## src/rtl/pong_ball.sv

```systemverilog
// pong_ball: moves a square ball once per frame (strobe at sx==0,sy==0) with wall bounces and flags raster pixels inside it.
// Position/bounce update one cycle after the strobe, ball_pix lags its raster inputs by one cycle; no backpressure (free-running).
module pong_ball #(
  parameter int H_RES       = 640,
  parameter int V_RES       = 480,
  parameter int H_ORIGIN    = 48,
  parameter int V_ORIGIN    = 33,
  parameter int BALL_SIZE   = 8,
  parameter int SPEED       = 2,
  parameter int START_X     = 316,
  parameter int START_Y     = 236,
  parameter int HOLD_FRAMES = 60
) (
  input  logic       pix_clk,
  input  logic       rst_pix,
  input  logic [9:0] sx,
  input  logic [9:0] sy,
  input  logic       de,
  input  logic       run,
  output logic [9:0] ball_x,
  output logic [9:0] ball_y,
  output logic       ball_pix,
  output logic       bounce
);

  localparam logic [10:0] H_RES_W   = 11'(H_RES);
  localparam logic [10:0] V_RES_W   = 11'(V_RES);
  localparam logic [10:0] SIZE_W    = 11'(BALL_SIZE);
  localparam logic [10:0] SPEED_W   = 11'(SPEED);
  localparam logic [10:0] H_ORG_W   = 11'(H_ORIGIN);
  localparam logic [10:0] V_ORG_W   = 11'(V_ORIGIN);
  localparam logic [7:0]  HOLD_LAST = 8'(HOLD_FRAMES - 1);

  typedef enum logic {HOLD, MOVE} state_t;

  state_t      state;
  logic [7:0]  hold_cnt;
  logic        dx;
  logic        dy;

  // Returns {reflect, new_dir, new_pos}; the wall clamp keeps the ball inside the active area.
  function automatic logic [11:0] axis_step(input logic [9:0] pos, input logic dir,
                                            input logic [10:0] res);
    logic [10:0] p;
    p = {1'b0, pos};
    if (dir) begin
      if (p + SPEED_W + SIZE_W >= res) axis_step = {1'b1, 1'b0, 10'(res - SIZE_W)};
      else                             axis_step = {1'b0, 1'b1, 10'(p + SPEED_W)};
    end else begin
      if (p <= SPEED_W) axis_step = {1'b1, 1'b1, 10'd0};
      else              axis_step = {1'b0, 1'b0, 10'(p - SPEED_W)};
    end
  endfunction

  logic        frame_tick;
  logic [11:0] step_x;
  logic [11:0] step_y;

  assign frame_tick = (sx == 10'd0) && (sy == 10'd0);
  assign step_x     = axis_step(ball_x, dx, H_RES_W);
  assign step_y     = axis_step(ball_y, dy, V_RES_W);

  // Raster positions left of / above the origin wrap to a set MSB and never hit.
  logic [10:0] hx;
  logic [10:0] hy;
  logic [10:0] bx;
  logic [10:0] by;
  logic        in_x;
  logic        in_y;

  assign hx   = {1'b0, sx} - H_ORG_W;
  assign hy   = {1'b0, sy} - V_ORG_W;
  assign bx   = {1'b0, ball_x};
  assign by   = {1'b0, ball_y};
  assign in_x = !hx[10] && (hx >= bx) && (hx < bx + SIZE_W);
  assign in_y = !hy[10] && (hy >= by) && (hy < by + SIZE_W);

  always_ff @(posedge pix_clk or posedge rst_pix) begin
    if (rst_pix) begin
      state    <= HOLD;
      hold_cnt <= 8'd0;
      ball_x   <= 10'(START_X);
      ball_y   <= 10'(START_Y);
      dx       <= 1'b1;
      dy       <= 1'b1;
      ball_pix <= 1'b0;
      bounce   <= 1'b0;
    end else begin
      ball_pix <= de && in_x && in_y;
      bounce   <= 1'b0;
      if (frame_tick) begin
        case (state)
          HOLD: begin
            if (hold_cnt == HOLD_LAST) begin
              state    <= MOVE;
              hold_cnt <= 8'd0;
            end else begin
              hold_cnt <= hold_cnt + 8'd1;
            end
          end
          MOVE: begin
            if (run) begin
              ball_x <= step_x[9:0];
              dx     <= step_x[10];
              ball_y <= step_y[9:0];
              dy     <= step_y[10];
              bounce <= step_x[11] | step_y[11];
            end
          end
          default: state <= HOLD;
        endcase
      end
    end
  end

endmodule
```

## config.mk

```make
export PLATFORM = ihp-sg13g2
export DESIGN_NAME = pong_ball
export DESIGN_NICKNAME = d
export VERILOG_FILES = /design/src/rtl/pong_ball.sv
export SDC_FILE = /design/constraint.sdc
export NUM_CORES = 1
export LEC_CHECK = 0
export BUFFER_PORTS_ARGS = -buffer_cell sg13g2_buf_2
export CAP_MARGIN = 20
export CELL_PAD_IN_SITES_DETAIL_PLACEMENT = 0
export CELL_PAD_IN_SITES_GLOBAL_PLACEMENT = 1
export CORE_UTILIZATION = 40
export CTS_CLUSTER_SIZE = 4
export DETAILED_ROUTE_END_ITERATION = 8
export PLACE_DENSITY = 0.84
export SETUP_SLACK_MARGIN = 0.2
export SLEW_MARGIN = 15
export SYNTH_ARGS = -nofsm -noshare
export SYNTH_HDL_FRONTEND = slang
export SYNTH_SLANG_ARGS = --single-unit
export TNS_END_PERCENT = 100
```

## constraint.sdc

```tcl
create_clock -name pix_clk -period 1.7 [get_ports pix_clk]
set_input_delay 0.51 -clock pix_clk [delete_from_list [all_inputs] [get_ports pix_clk]]
set_output_delay 0.51 -clock pix_clk [all_outputs]
set_load 0.01 [all_outputs]
```

==> impl_metrics.json, run 1 <==
{
  "status": "finished, final reports clean",
  "first_iter_violations": 324,
  "crit_required_ns": 1.78,
  "crit_chain": "buf_16 > or3_1 > buf_1 > nor2_1 > buf_1 > a221oi_1 > nand4_1 > a221oi_1 > nor3_1 > or4_1 > a221oi_1",
  "fin_util_pct": 51.26,
  "slowest_stage": "nand4_1",
  "path_clk_slew_ns": 0.04,
  "tap_cells": 0,
  "crit_family": "simple AND/OR/NAND/NOR gates",
  "layout_commonest_cell": "buf_1",
  "antenna_found_initial": 0,
  "cp_common_cell": "a221oi_1",
  "yosysSeqAreaShare_pct": 24.67,
  "combPwrFrac_pct": 13.0,
  "globalRoute.totalOverflow": 0,
  "ys.flop_type": "dfrbpq_1",
  "switching_share_pct": 18.55,
  "hold_buffers": 0,
  "finalSetupViolCount": 0,
  "power.internal_mw": 1.243,
  "finalCritPeriodShare_pct": 96.89,
  "layoutNonFillerInstCount": 652,
  "synth.avg_cell_area_um2": 12.00,
  "hpwl_mm": 11.52,
  "tritoncts": "done",
  "fin_crit_ns": 1.647,
  "skew_ns": 0.007732,
  "worst_pin_slew_ns": 0.2672,
  "grt_pass1_wl_mm": 23.89,
  "grt_pass1_vias": 3965,
  "max_freq_mhz": 607.1,
  "area_growth_syn_to_layout_pct": 24.26,
  "numCtsBuffers": 9,
  "synth_seq_cells": 31,
  "n_antenna_cell": 0,
  "clock_sinks": 31,
  "power.density_mw_per_mm2": 199.6,
  "path_class": "in2reg",
  "rows": 32,
  "path_buf_inv": 3,
  "ys_types": 38,
  "die_h_um": 159.1,
  "finalWirelength_mm": 14.71,
  "leakagePower_nw": 484.8,
  "drv_fanout": 0,
  "die_area_mm2": 0.02530,
  "hold_viol_final": 0,
  "stdcell_area_mm2": 0.007650,
  "drv_cap": 0,
  "relSlewSlack_pct": 89.35,
  "nets": 677,
  "vias": 4092,
  "cp-end-kind": "flop",
  "postRouteAntennaNets": 0,
  "rsz0062_at_grt": "yes",
  "clock_latency_ns": 0.22,
  "ctsHtreeMaxLevel": 3,
  "firstDrtPassIters": 5,
  "track_usage_pct": 7.770,
  "drv_slew": 0,
  "grt_max_degree": 9,
  "fp.coreArea_mm2": 0.01492,
  "start_util_pct": 41.26,
  "seq_power_share_pct": 62.6,
  "syn-cell-area_mm2": 0.006156,
  "cts_root_buffer": "buf_4",
  "gp_congestion": 0.4867,
  "port_buffers": 43,
  "die_width_um": 159.1,
  "yosys_warnings": 1,
  "power_mw": 1.526,
  "arrival_ns": 1.73,
  "wl_per_cell_um": 22.56,
  "netSwitchingPower_mw": 0.2832,
  "final_layout_size_suffix_gt1_share_pct": 18.56,
  "cp-start-kind": "input port",
  "clockPowerShare_pct": 24.4,
  "peakVddDrop_v": 0.003514,
  "layout_common_cells": "buf_1 (105), o21ai_1 (59), a21oi_1 (54), buf_2 (54), nand2_1 (48)",
  "path_max_fanout": 5,
  "hp-class": "reg2reg",
  "clockBufferDepth": 2,
  "whs_ns": 0.2923,
  "drc": 0,
  "place_area_mm2": 0.007007,
  "placed_cells": 623,
  "io_pins": 46,
  "routed_via_density": 6.276,
  "cpPeakStageDelay_ns": 0.19,
  "synthCells": 513
}
[kinds of logic (layout without fill, tap and decap cells)]
| kind of cell | Yosys count | in the layout | synth area share [%] |
|---|---|---|---|
| simple gates | 228 | 228 | 32.89 |
| compound gates | 154 | 154 | 24.99 |
| buf+inv | 68 | 206 | 9.225 |
| flops | 31 | 31 | 24.67 |
| xor+xnor | 23 | 23 | 5.423 |
| mux | 8 | 8 | 2.682 |
| other cells | 1 | 2 | 0.1179 |
[synth_stat cells (all sizes together) (9+ instances only)]
master / number / share of area [%]
a22oi: 10 / 1.8
nand2: 53 / 6.4
nand2b: 16 / 2.4
nor4: 9 / 1.6
nor2b: 11 / 1.6
a21o: 10 / 2.1
a21oi: 60 / 8.9
inv: 21 / 1.9
nand3: 10 / 1.5
and2: 14 / 2.1
o21ai: 59 / 8.7
nor3: 24 / 3.9
nor2: 55 / 6.7
or2: 12 / 1.8
dfrbpq: 31 / 25
xnor2: 16 / 3.8
a221oi: 15 / 3.5
buf: 47 / 7.3
[sequential cells by signal (all words and copies together) (netlist names)]
name      count
dy            1
ball_pix      1
ball_x        9
state         1
dx            1
bounce        1
ball_y        9
hold_cnt      8
[power groups by stage]
stage	registers (mW)	clock network, mW	logic, mW
global route	0.954	0.408	0.219
detailed placement	0.965	0	0.185
CTS	0.954	0.381	0.191
floorplan	0.965	0	0.113
global placement	0.965	0	0.180
finish	0.955	0.373	0.198
[worst reg2reg max path, stage delays in order, from the launching register on]
cell and delay (ns):
dfrbpq_1 0.29, nand2_1 0.14, a21oi_1 0.16, and2_1 0.14
a221oi_1 0.05, nor4_1 0.24, a21oi_1 0.12, or4_1 0.22
a221oi_1 0.08
[layer usage]
| metal | wire length (um) | track usage (%) |
|---|---|---|
| Metal2 | 7704 | 20.06 |
| Metal4 | 808 | 0 |
| Metal5 | 0 | 0 |
| Metal3 | 6197 | 11.98 |
[stage by stage]
stage	setup TNS [ns]	worst slack (ns)
after global routing	-0.07421	-0.06485
final	0	0.05289
after CTS	0	0.04989
after detailed placement	-3.121	-0.2502
after global placement	-2.491	-0.2028
after floorplan	0	0.008239
[final cells by class]
| class | instances | area [um2] |
|---|---|---|
| Inverter | 21 | 117.9 |
| Clock inverter | 1 | 5.443 |
| Fill cell | 936 | 7272 |
| Sequential cell | 31 | 1524 |
| Clock buffer | 9 | 130.6 |
| Timing Repair Buffer | 175 | 1655 |
| Multi-Input combinational cell | 413 | 4202 |
| Tie cell | 2 | 14.52 |
[final timing paths]
kind                                  start           to  slack (ns)  depth (start not counted)
worst min-delay path            hold_cnt[7]  hold_cnt[7]        0.29                          1
min in group asynchronous           rst_pix     ball_pix        0.64                          2
worst max register to register    ball_x[2]     ball_pix        0.13                          8
max in group asynchronous           rst_pix    ball_x[4]        0.76                          3
worst max-delay path                  sy[1]     ball_pix        0.05                         11
worst min register to register  hold_cnt[7]  hold_cnt[7]        0.29                          1
[timing repair]
item,in CTS,in global routing
pin swaps,22,16
endpoints found under the setup margin,27,28
gates resized for setup,26,24
gates cloned,0,0
setup buffers,7,12
Power figures use the tool's default switching activity.
==> run 2, diff against run 1 <==
==> constraint.sdc (replaced) <==
create_clock -name pix_clk -period 1.7 [get_ports pix_clk]
set_input_delay 0.085 -clock pix_clk [delete_from_list [all_inputs] [get_ports pix_clk]]
set_output_delay 0.085 -clock pix_clk [all_outputs]
set_load 0.01 [all_outputs]
==> run 2 against run 1 <==
  * Total power down 1.5%
  * Wire length down 7.3%
  * Utilization down 5.7 points
  * Maximum frequency up 8.2%
  * Worst setup slack better by 0.13 ns
  * Global-route usage down 0.52 points
  * Flip-flop and latch count unchanged
  * Combinational power down 18%
  * Register-to-register slack better by 0.05 ns
  * First-iteration DRC count down 44%
  * Largest power group unchanged
  * Highest routed layer unchanged
==> impl_metrics.json, run 2 (same netlist as run 1, synthesis figures left out) <==
{
  "clock_latency_ns": 0.23,
  "peakVddDrop_v": 0.004306,
  "rsz0062_at_grt": "yes",
  "tap_cells": 0,
  "metal2Wirelength_mm": 7.149,
  "hold_buffers": 0,
  "drv_slew": 0,
  "fin_tns_setup_ns": 0,
  "cpPeakStageDelay_ns": 0.18,
  "hp-class": "in2async",
  "top_regs": "ball_x (9), ball_y (9), hold_cnt (8)",
  "cp-start-kind": "flop",
  "ctsHtreeMaxLevel": 3,
  "hpwl_mm": 10.67,
  "area_growth_syn_to_layout_pct": 10.34,
  "antenna_found_initial": 0,
  "routed_via_density": 6.503,
  "cp-end-kind": "flop",
  "numCtsBuffers": 9,
  "fin_crit_ns": 1.522,
  "finalSetupViolCount": 0,
  "rows": 32,
  "dr.max_layer_used": "Metal4",
  "nets": 609,
  "drv_cap": 0,
  "final_layout_size_suffix_gt1_share_pct": 14.55,
  "gp_congestion": 0.4817,
  "firstDrtPassIters": 5,
  "start_util_pct": 41.26,
  "die_area_mm2": 0.02530,
  "worst_pin_slew_ns": 0.3076,
  "die_width_um": 159.1,
  "skew_ns": 0.008727,
  "first_iter_violations": 180,
  "track_usage_pct": 7.253,
  "power.density_mw_per_mm2": 221.4,
  "vias": 3798,
  "slowest_stage": "dfrbpq_1",
  "drv_fanout": 0,
  "layout_commonest_cell": "o21ai_1",
  "fp.coreArea_mm2": 0.01492,
  "place_area_mm2": 0.006448,
  "tritoncts": "done",
  "hold_viol_final": 0,
  "routed-wl-metal4_um": 433,
  "arrival_ns": 1.61,
  "stdcell_area_mm2": 0.006793,
  "relSlewSlack_pct": 87.73,
  "cts_root_buffer": "buf_4",
  "grt_pass1_vias": 3756,
  "n_antenna_cell": 0,
  "grt_pass1_wl_mm": 22.34,
  "crit_chain": "nor2b_1 > a21o_1 > nand3b_1 > a21oi_1 > a21o_1 > o21ai_1 > a221oi_1 > o21ai_1 > a221oi_1",
  "crit_family": "compound AO/OA/AOI/OAI gates",
  "wl_per_cell_um": 23.35,
  "drc": 0,
  "path_max_fanout": 3,
  "postRouteAntennaNets": 0,
  "clock_sinks": 31,
  "path_clk_slew_ns": 0.04,
  "path_class": "reg2reg",
  "globalRoute.totalOverflow": 0,
  "finalCritPeriodShare_pct": 89.51,
  "crit_required_ns": 1.79,
  "clockBufferDepth": 2,
  "io_pins": 46,
  "leakagePower_nw": 521.9,
  "grt_max_degree": 9,
  "max_freq_mhz": 657.1,
  "port_buffers": 43,
  "die_h_um": 159.1,
  "status": "finished, final reports clean",
  "wl_metal3_mm": 6.054,
  "finalWirelength_mm": 13.64,
  "path_buf_inv": 0,
  "layout_common_cells": "o21ai_1 (59), buf_1 (58), a21oi_1 (57)"
}
==> run 2: worst paths after layout <==
| kind | end | from | slack, ns | cells past startpoint |
|---|---|---|---|---|
| min reg2reg | hold_cnt[7] | hold_cnt[7] | 0.29 | 1 |
| max reg2reg | ball_pix | ball_x[1] | 0.18 | 9 |
| max in group asynchronous | ball_y[8] | rst_pix | 1.07 | 4 |
| min in group pix_clk | ball_pix | de | 0.15 | 4 |
| min | hold_cnt[3] | rst_pix | 0.15 | 2 |
| max | ball_pix | ball_x[1] | 0.18 | 9 |
==> run 2: routing by layer <==
| metal | track usage, % | vias up |
|---|---|---|
| Metal5 | 0 | - |
| Metal4 | 0.07106 | 0 |
| Metal3 | 11.56 | 98 |
| Metal2 | 18.16 | 1747 |
| Metal1 | - | 1953 |
==> run 2: metrics by stage <==
step	setup slack [ns]	utilization [%]	cells	hold slack, ns	total power [mW]
after floorplan	0.2853	-	514	0.2523	1.077
after global placement	0.08509	43.21	557	0.2799	1.120
final	0.1782	45.53	584	0.1475	1.504
after global routing	0.03854	45.53	584	0.1478	1.565
after CTS	0.1877	44.46	569	0.1294	1.505
after detailed placement	0.03710	43.21	557	0.2752	1.123
==> run 2: area by class of cell <==
type,count,area (um2)
clock buffer,9,130.6
sequential,31,1522
inverter,21,117.9
timing repair buffer,107,870.9
tie,2,14.52
clock inverter,1,5.443
fill,994,8129
multi-input combinational,413,4131
==> run 2: power breakdown <==
| part | internal (mW) | switching [mW] |
|---|---|---|
| Combinational | 0.0650 | 0.0976 |
| Sequential | 0.955 | 0.000106 |
| Clock | 0.195 | 0.191 |
| Total | 1.21 | 0.289 |
==> run 2: repair_timing <==
action,CTS,global route
pin swaps,3,10
gates resized for setup,6,8
setup endpoints to repair,3,15
setup buffers,2,15
==> run 3, diff against run 2 <==
ABC_AREA = 1   (was default)
PLACE_DENSITY = 0.86   (was 0.84)
SLEW_MARGIN = 20   (was 15)
TNS_END_PERCENT = default   (was 100)
==> run 3 against run 2 <==
  * Maximum frequency grew 7.6%
  * Via count shrank 17%
  * Synthesized cell count shrank 10%
  * Sequential power shrank 3.6%
  * Die area shrank 12%
  * Global-route usage shrank 0.31 points
==> impl_metrics.json, run 3 <==
{
  "status": "finished, final reports clean",
  "drv_cap": 0,
  "grt_max_degree": 9,
  "grt_pass1_vias": 3045,
  "tritoncts": "done",
  "globalRoute.totalOverflow": 0,
  "n_antenna_cell": 0,
  "port_buffers": 43,
  "synth_top_cell_area_share_pct": 29.15,
  "gp_congestion": 0.4724,
  "yosys_warnings": 1,
  "ys_types": 30,
  "numCtsBuffers": 9,
  "drc": 0,
  "cpPeakStageDelay_ns": 0.20,
  "cp-start-kind": "flop",
  "fp.coreArea_mm2": 0.01247,
  "arrival_ns": 1.53,
  "relSlewSlack_pct": 89.49,
  "finalCritPeriodShare_pct": 83.20,
  "final_layout_size_suffix_gt1_share_pct": 17.76,
  "slowest_stage": "dfrbpq_2",
  "layout_commonest_cell": "nand2_1",
  "multi_input_area_mm2": 0.003150,
  "synthTopCellsByArea": "dfrbpq_1 (29%), nand2_1 (14%), nor2_1 (8.4%)",
  "antenna_found_initial": 0,
  "regArea_mm2": 0.001528,
  "cts_root_buffer": "buf_4",
  "synth_top_area_cell": "dfrbpq_1",
  "finalWirelength_mm": 11.25,
  "ctsHtreeMaxLevel": 3,
  "path_class": "reg2reg",
  "grt_pass1_wl_mm": 17.84,
  "syn-cell-area_mm2": 0.005211,
  "n_fill_cell": 811,
  "drv_slew": 0,
  "hpwl_mm": 9.014,
  "worst_pin_slew_ns": 0.2636,
  "synthCells": 461,
  "yosysMostFrequentCell": "nand2_1",
  "finalSetupViolCount": 0,
  "synth.avg_cell_area_um2": 11.30,
  "max_freq_mhz": 707.0,
  "drv_fanout": 0,
  "wl_per_cell_um": 21.02,
  "crit_chain": "nor2_2 > nand4_1 > buf_2 > xnor2_1 > a21oi_2 > nand4_1 > nand2b_1 > nand2_2 > nand2_1 > nand3_1 > nand2_1",
  "area_growth_syn_to_layout_pct": 13.02,
  "yosysSeqAreaShare_pct": 29.15,
  "fin_crit_ns": 1.414,
  "fin_util_pct": 47.23,
  "first_iter_violations": 176,
  "clockBufferDepth": 2,
  "clock_latency_ns": 0.23,
  "synth_seq_cells": 31,
  "postRouteAntennaNets": 0,
  "power.density_mw_per_mm2": 242.6,
  "tap_cells": 0,
  "leakagePower_nw": 429.1,
  "cp-end-kind": "flop",
  "skew_ns": 0.007209,
  "hold_buffers": 0,
  "io_pins": 46,
  "rsz0062_at_grt": "yes",
  "ys.flop_type": "dfrbpq_1",
  "track_usage_pct": 6.946,
  "die_h_um": 149.1,
  "fin_tns_setup_ns": 0,
  "path_max_fanout": 5,
  "die_area_mm2": 0.02224,
  "top_regs": "ball_x (9), ball_y (9), hold_cnt (8)",
  "hp-class": "in2reg",
  "routed_via_density": 5.880,
  "nets": 560,
  "vias": 3146,
  "peakVddDrop_v": 0.002108,
  "path_clk_slew_ns": 0.04,
  "start_util_pct": 41.79,
  "rows": 29,
  "layout_common_cells": "nand2_1 (96), inv_1 (64), nor2_1 (54)",
  "firstDrtPassIters": 4,
  "crit_required_ns": 1.82,
  "clock_sinks": 31,
  "synthTopCellsByCount": "nand2_1 (97), inv_1 (64), nor2_1 (60)",
  "hold_viol_final": 0,
  "die_width_um": 149.1
}
==> run 3: cell types whose count changed in the layout (fill, tap and decap cells not counted), sizes merged, moves of 14 or more <==
cell,before,now
a21oi,60,33
buf,116,87
inv,22,70
nand2,53,103
nand3,10,24
nor3,24,7
o21ai,59,29
==> run 3: area by class of cell <==
type	instances	area share, %
multi-input combinational	345	53.48
sequential	31	25.94
timing repair buffer	78	11.34
tie	2	0.2465
clock inverter	1	0.09242
clock buffer	9	2.218
inverter	69	6.685
==> run 3: cell families (layout without fill, tap and decap cells) <==
kind of cell,after synthesis,after routing,synth area share (%)
AND/OR/NAND/NOR,237,237,37.23
other,1,2,0.1393
AO/OA/AOI/OAI,84,84,15.62
XOR/XNOR,24,24,6.686
flip-flops,31,31,29.15
buffers and inverters,84,157,11.18
==> run 3: path summary, 6_finish.rpt <==
check                              end  depth (start not counted)   startpoint  slack [ns]
setup / recovery             ball_x[1]                         11    ball_x[4]        0.29
hold / removal                ball_pix                          5        sy[9]        0.15
setup reg to reg             ball_x[1]                         11    ball_x[4]        0.29
hold reg to reg            hold_cnt[7]                          1  hold_cnt[7]        0.29
max in group asynchronous    ball_x[8]                          4      rst_pix        1.06
min in group asynchronous  hold_cnt[1]                          3      rst_pix        0.32
==> run 3: repair_timing <==
action / in CTS / in global routing
gates resized for setup: 1 / 19
pin swaps: 1 / 12
endpoints found under the setup margin: 8 / 22
setup buffers: 1 / 18
==> run 3: stage by stage <==
stage / worst slack [ns] / area [um2] / std cells / hold WS [ns] / power (mW)
detailed placement: 0.05800 / 5541 / 506 / 0.2808 / 1.054
finish: 0.2855 / 5890 / 535 / 0.1525 / 1.429
floorplan: 0.4168 / 5218 / 462 / 0.2523 / 1.012
global route: 0.1700 / 5890 / 535 / 0.1840 / 1.488
global placement: 0.09121 / 5541 / 506 / 0.2774 / 1.051
CTS: 0.2233 / 5688 / 517 / 0.1411 / 1.437
==> run 3: layer usage <==
layer / vias up / GRT usage (%) / wire (um)
Metal1: 1664 / - / -
Metal2: 1389 / 18.09 / 5937
Metal3: 93 / 10.53 / 4824
Metal4: 0 / 0 / 486
Metal5: - / 0 / 0
==> run 3: where the power goes <==
part | internal [mW] | switching (mW)
logic | 0.0511 | 0.0741
clock network | 0.195 | 0.187
registers | 0.921 | 0.0000576
total | 1.17 | 0.262
==> run 3: worst max-delay path, delay by kind of cell, from the launching register on <==
family          cells  cell delay (ns)
compound gates      1             0.11
xor+xnor            1             0.14
buf+inv             1             0.11
flops               1             0.20
simple gates        8             0.74
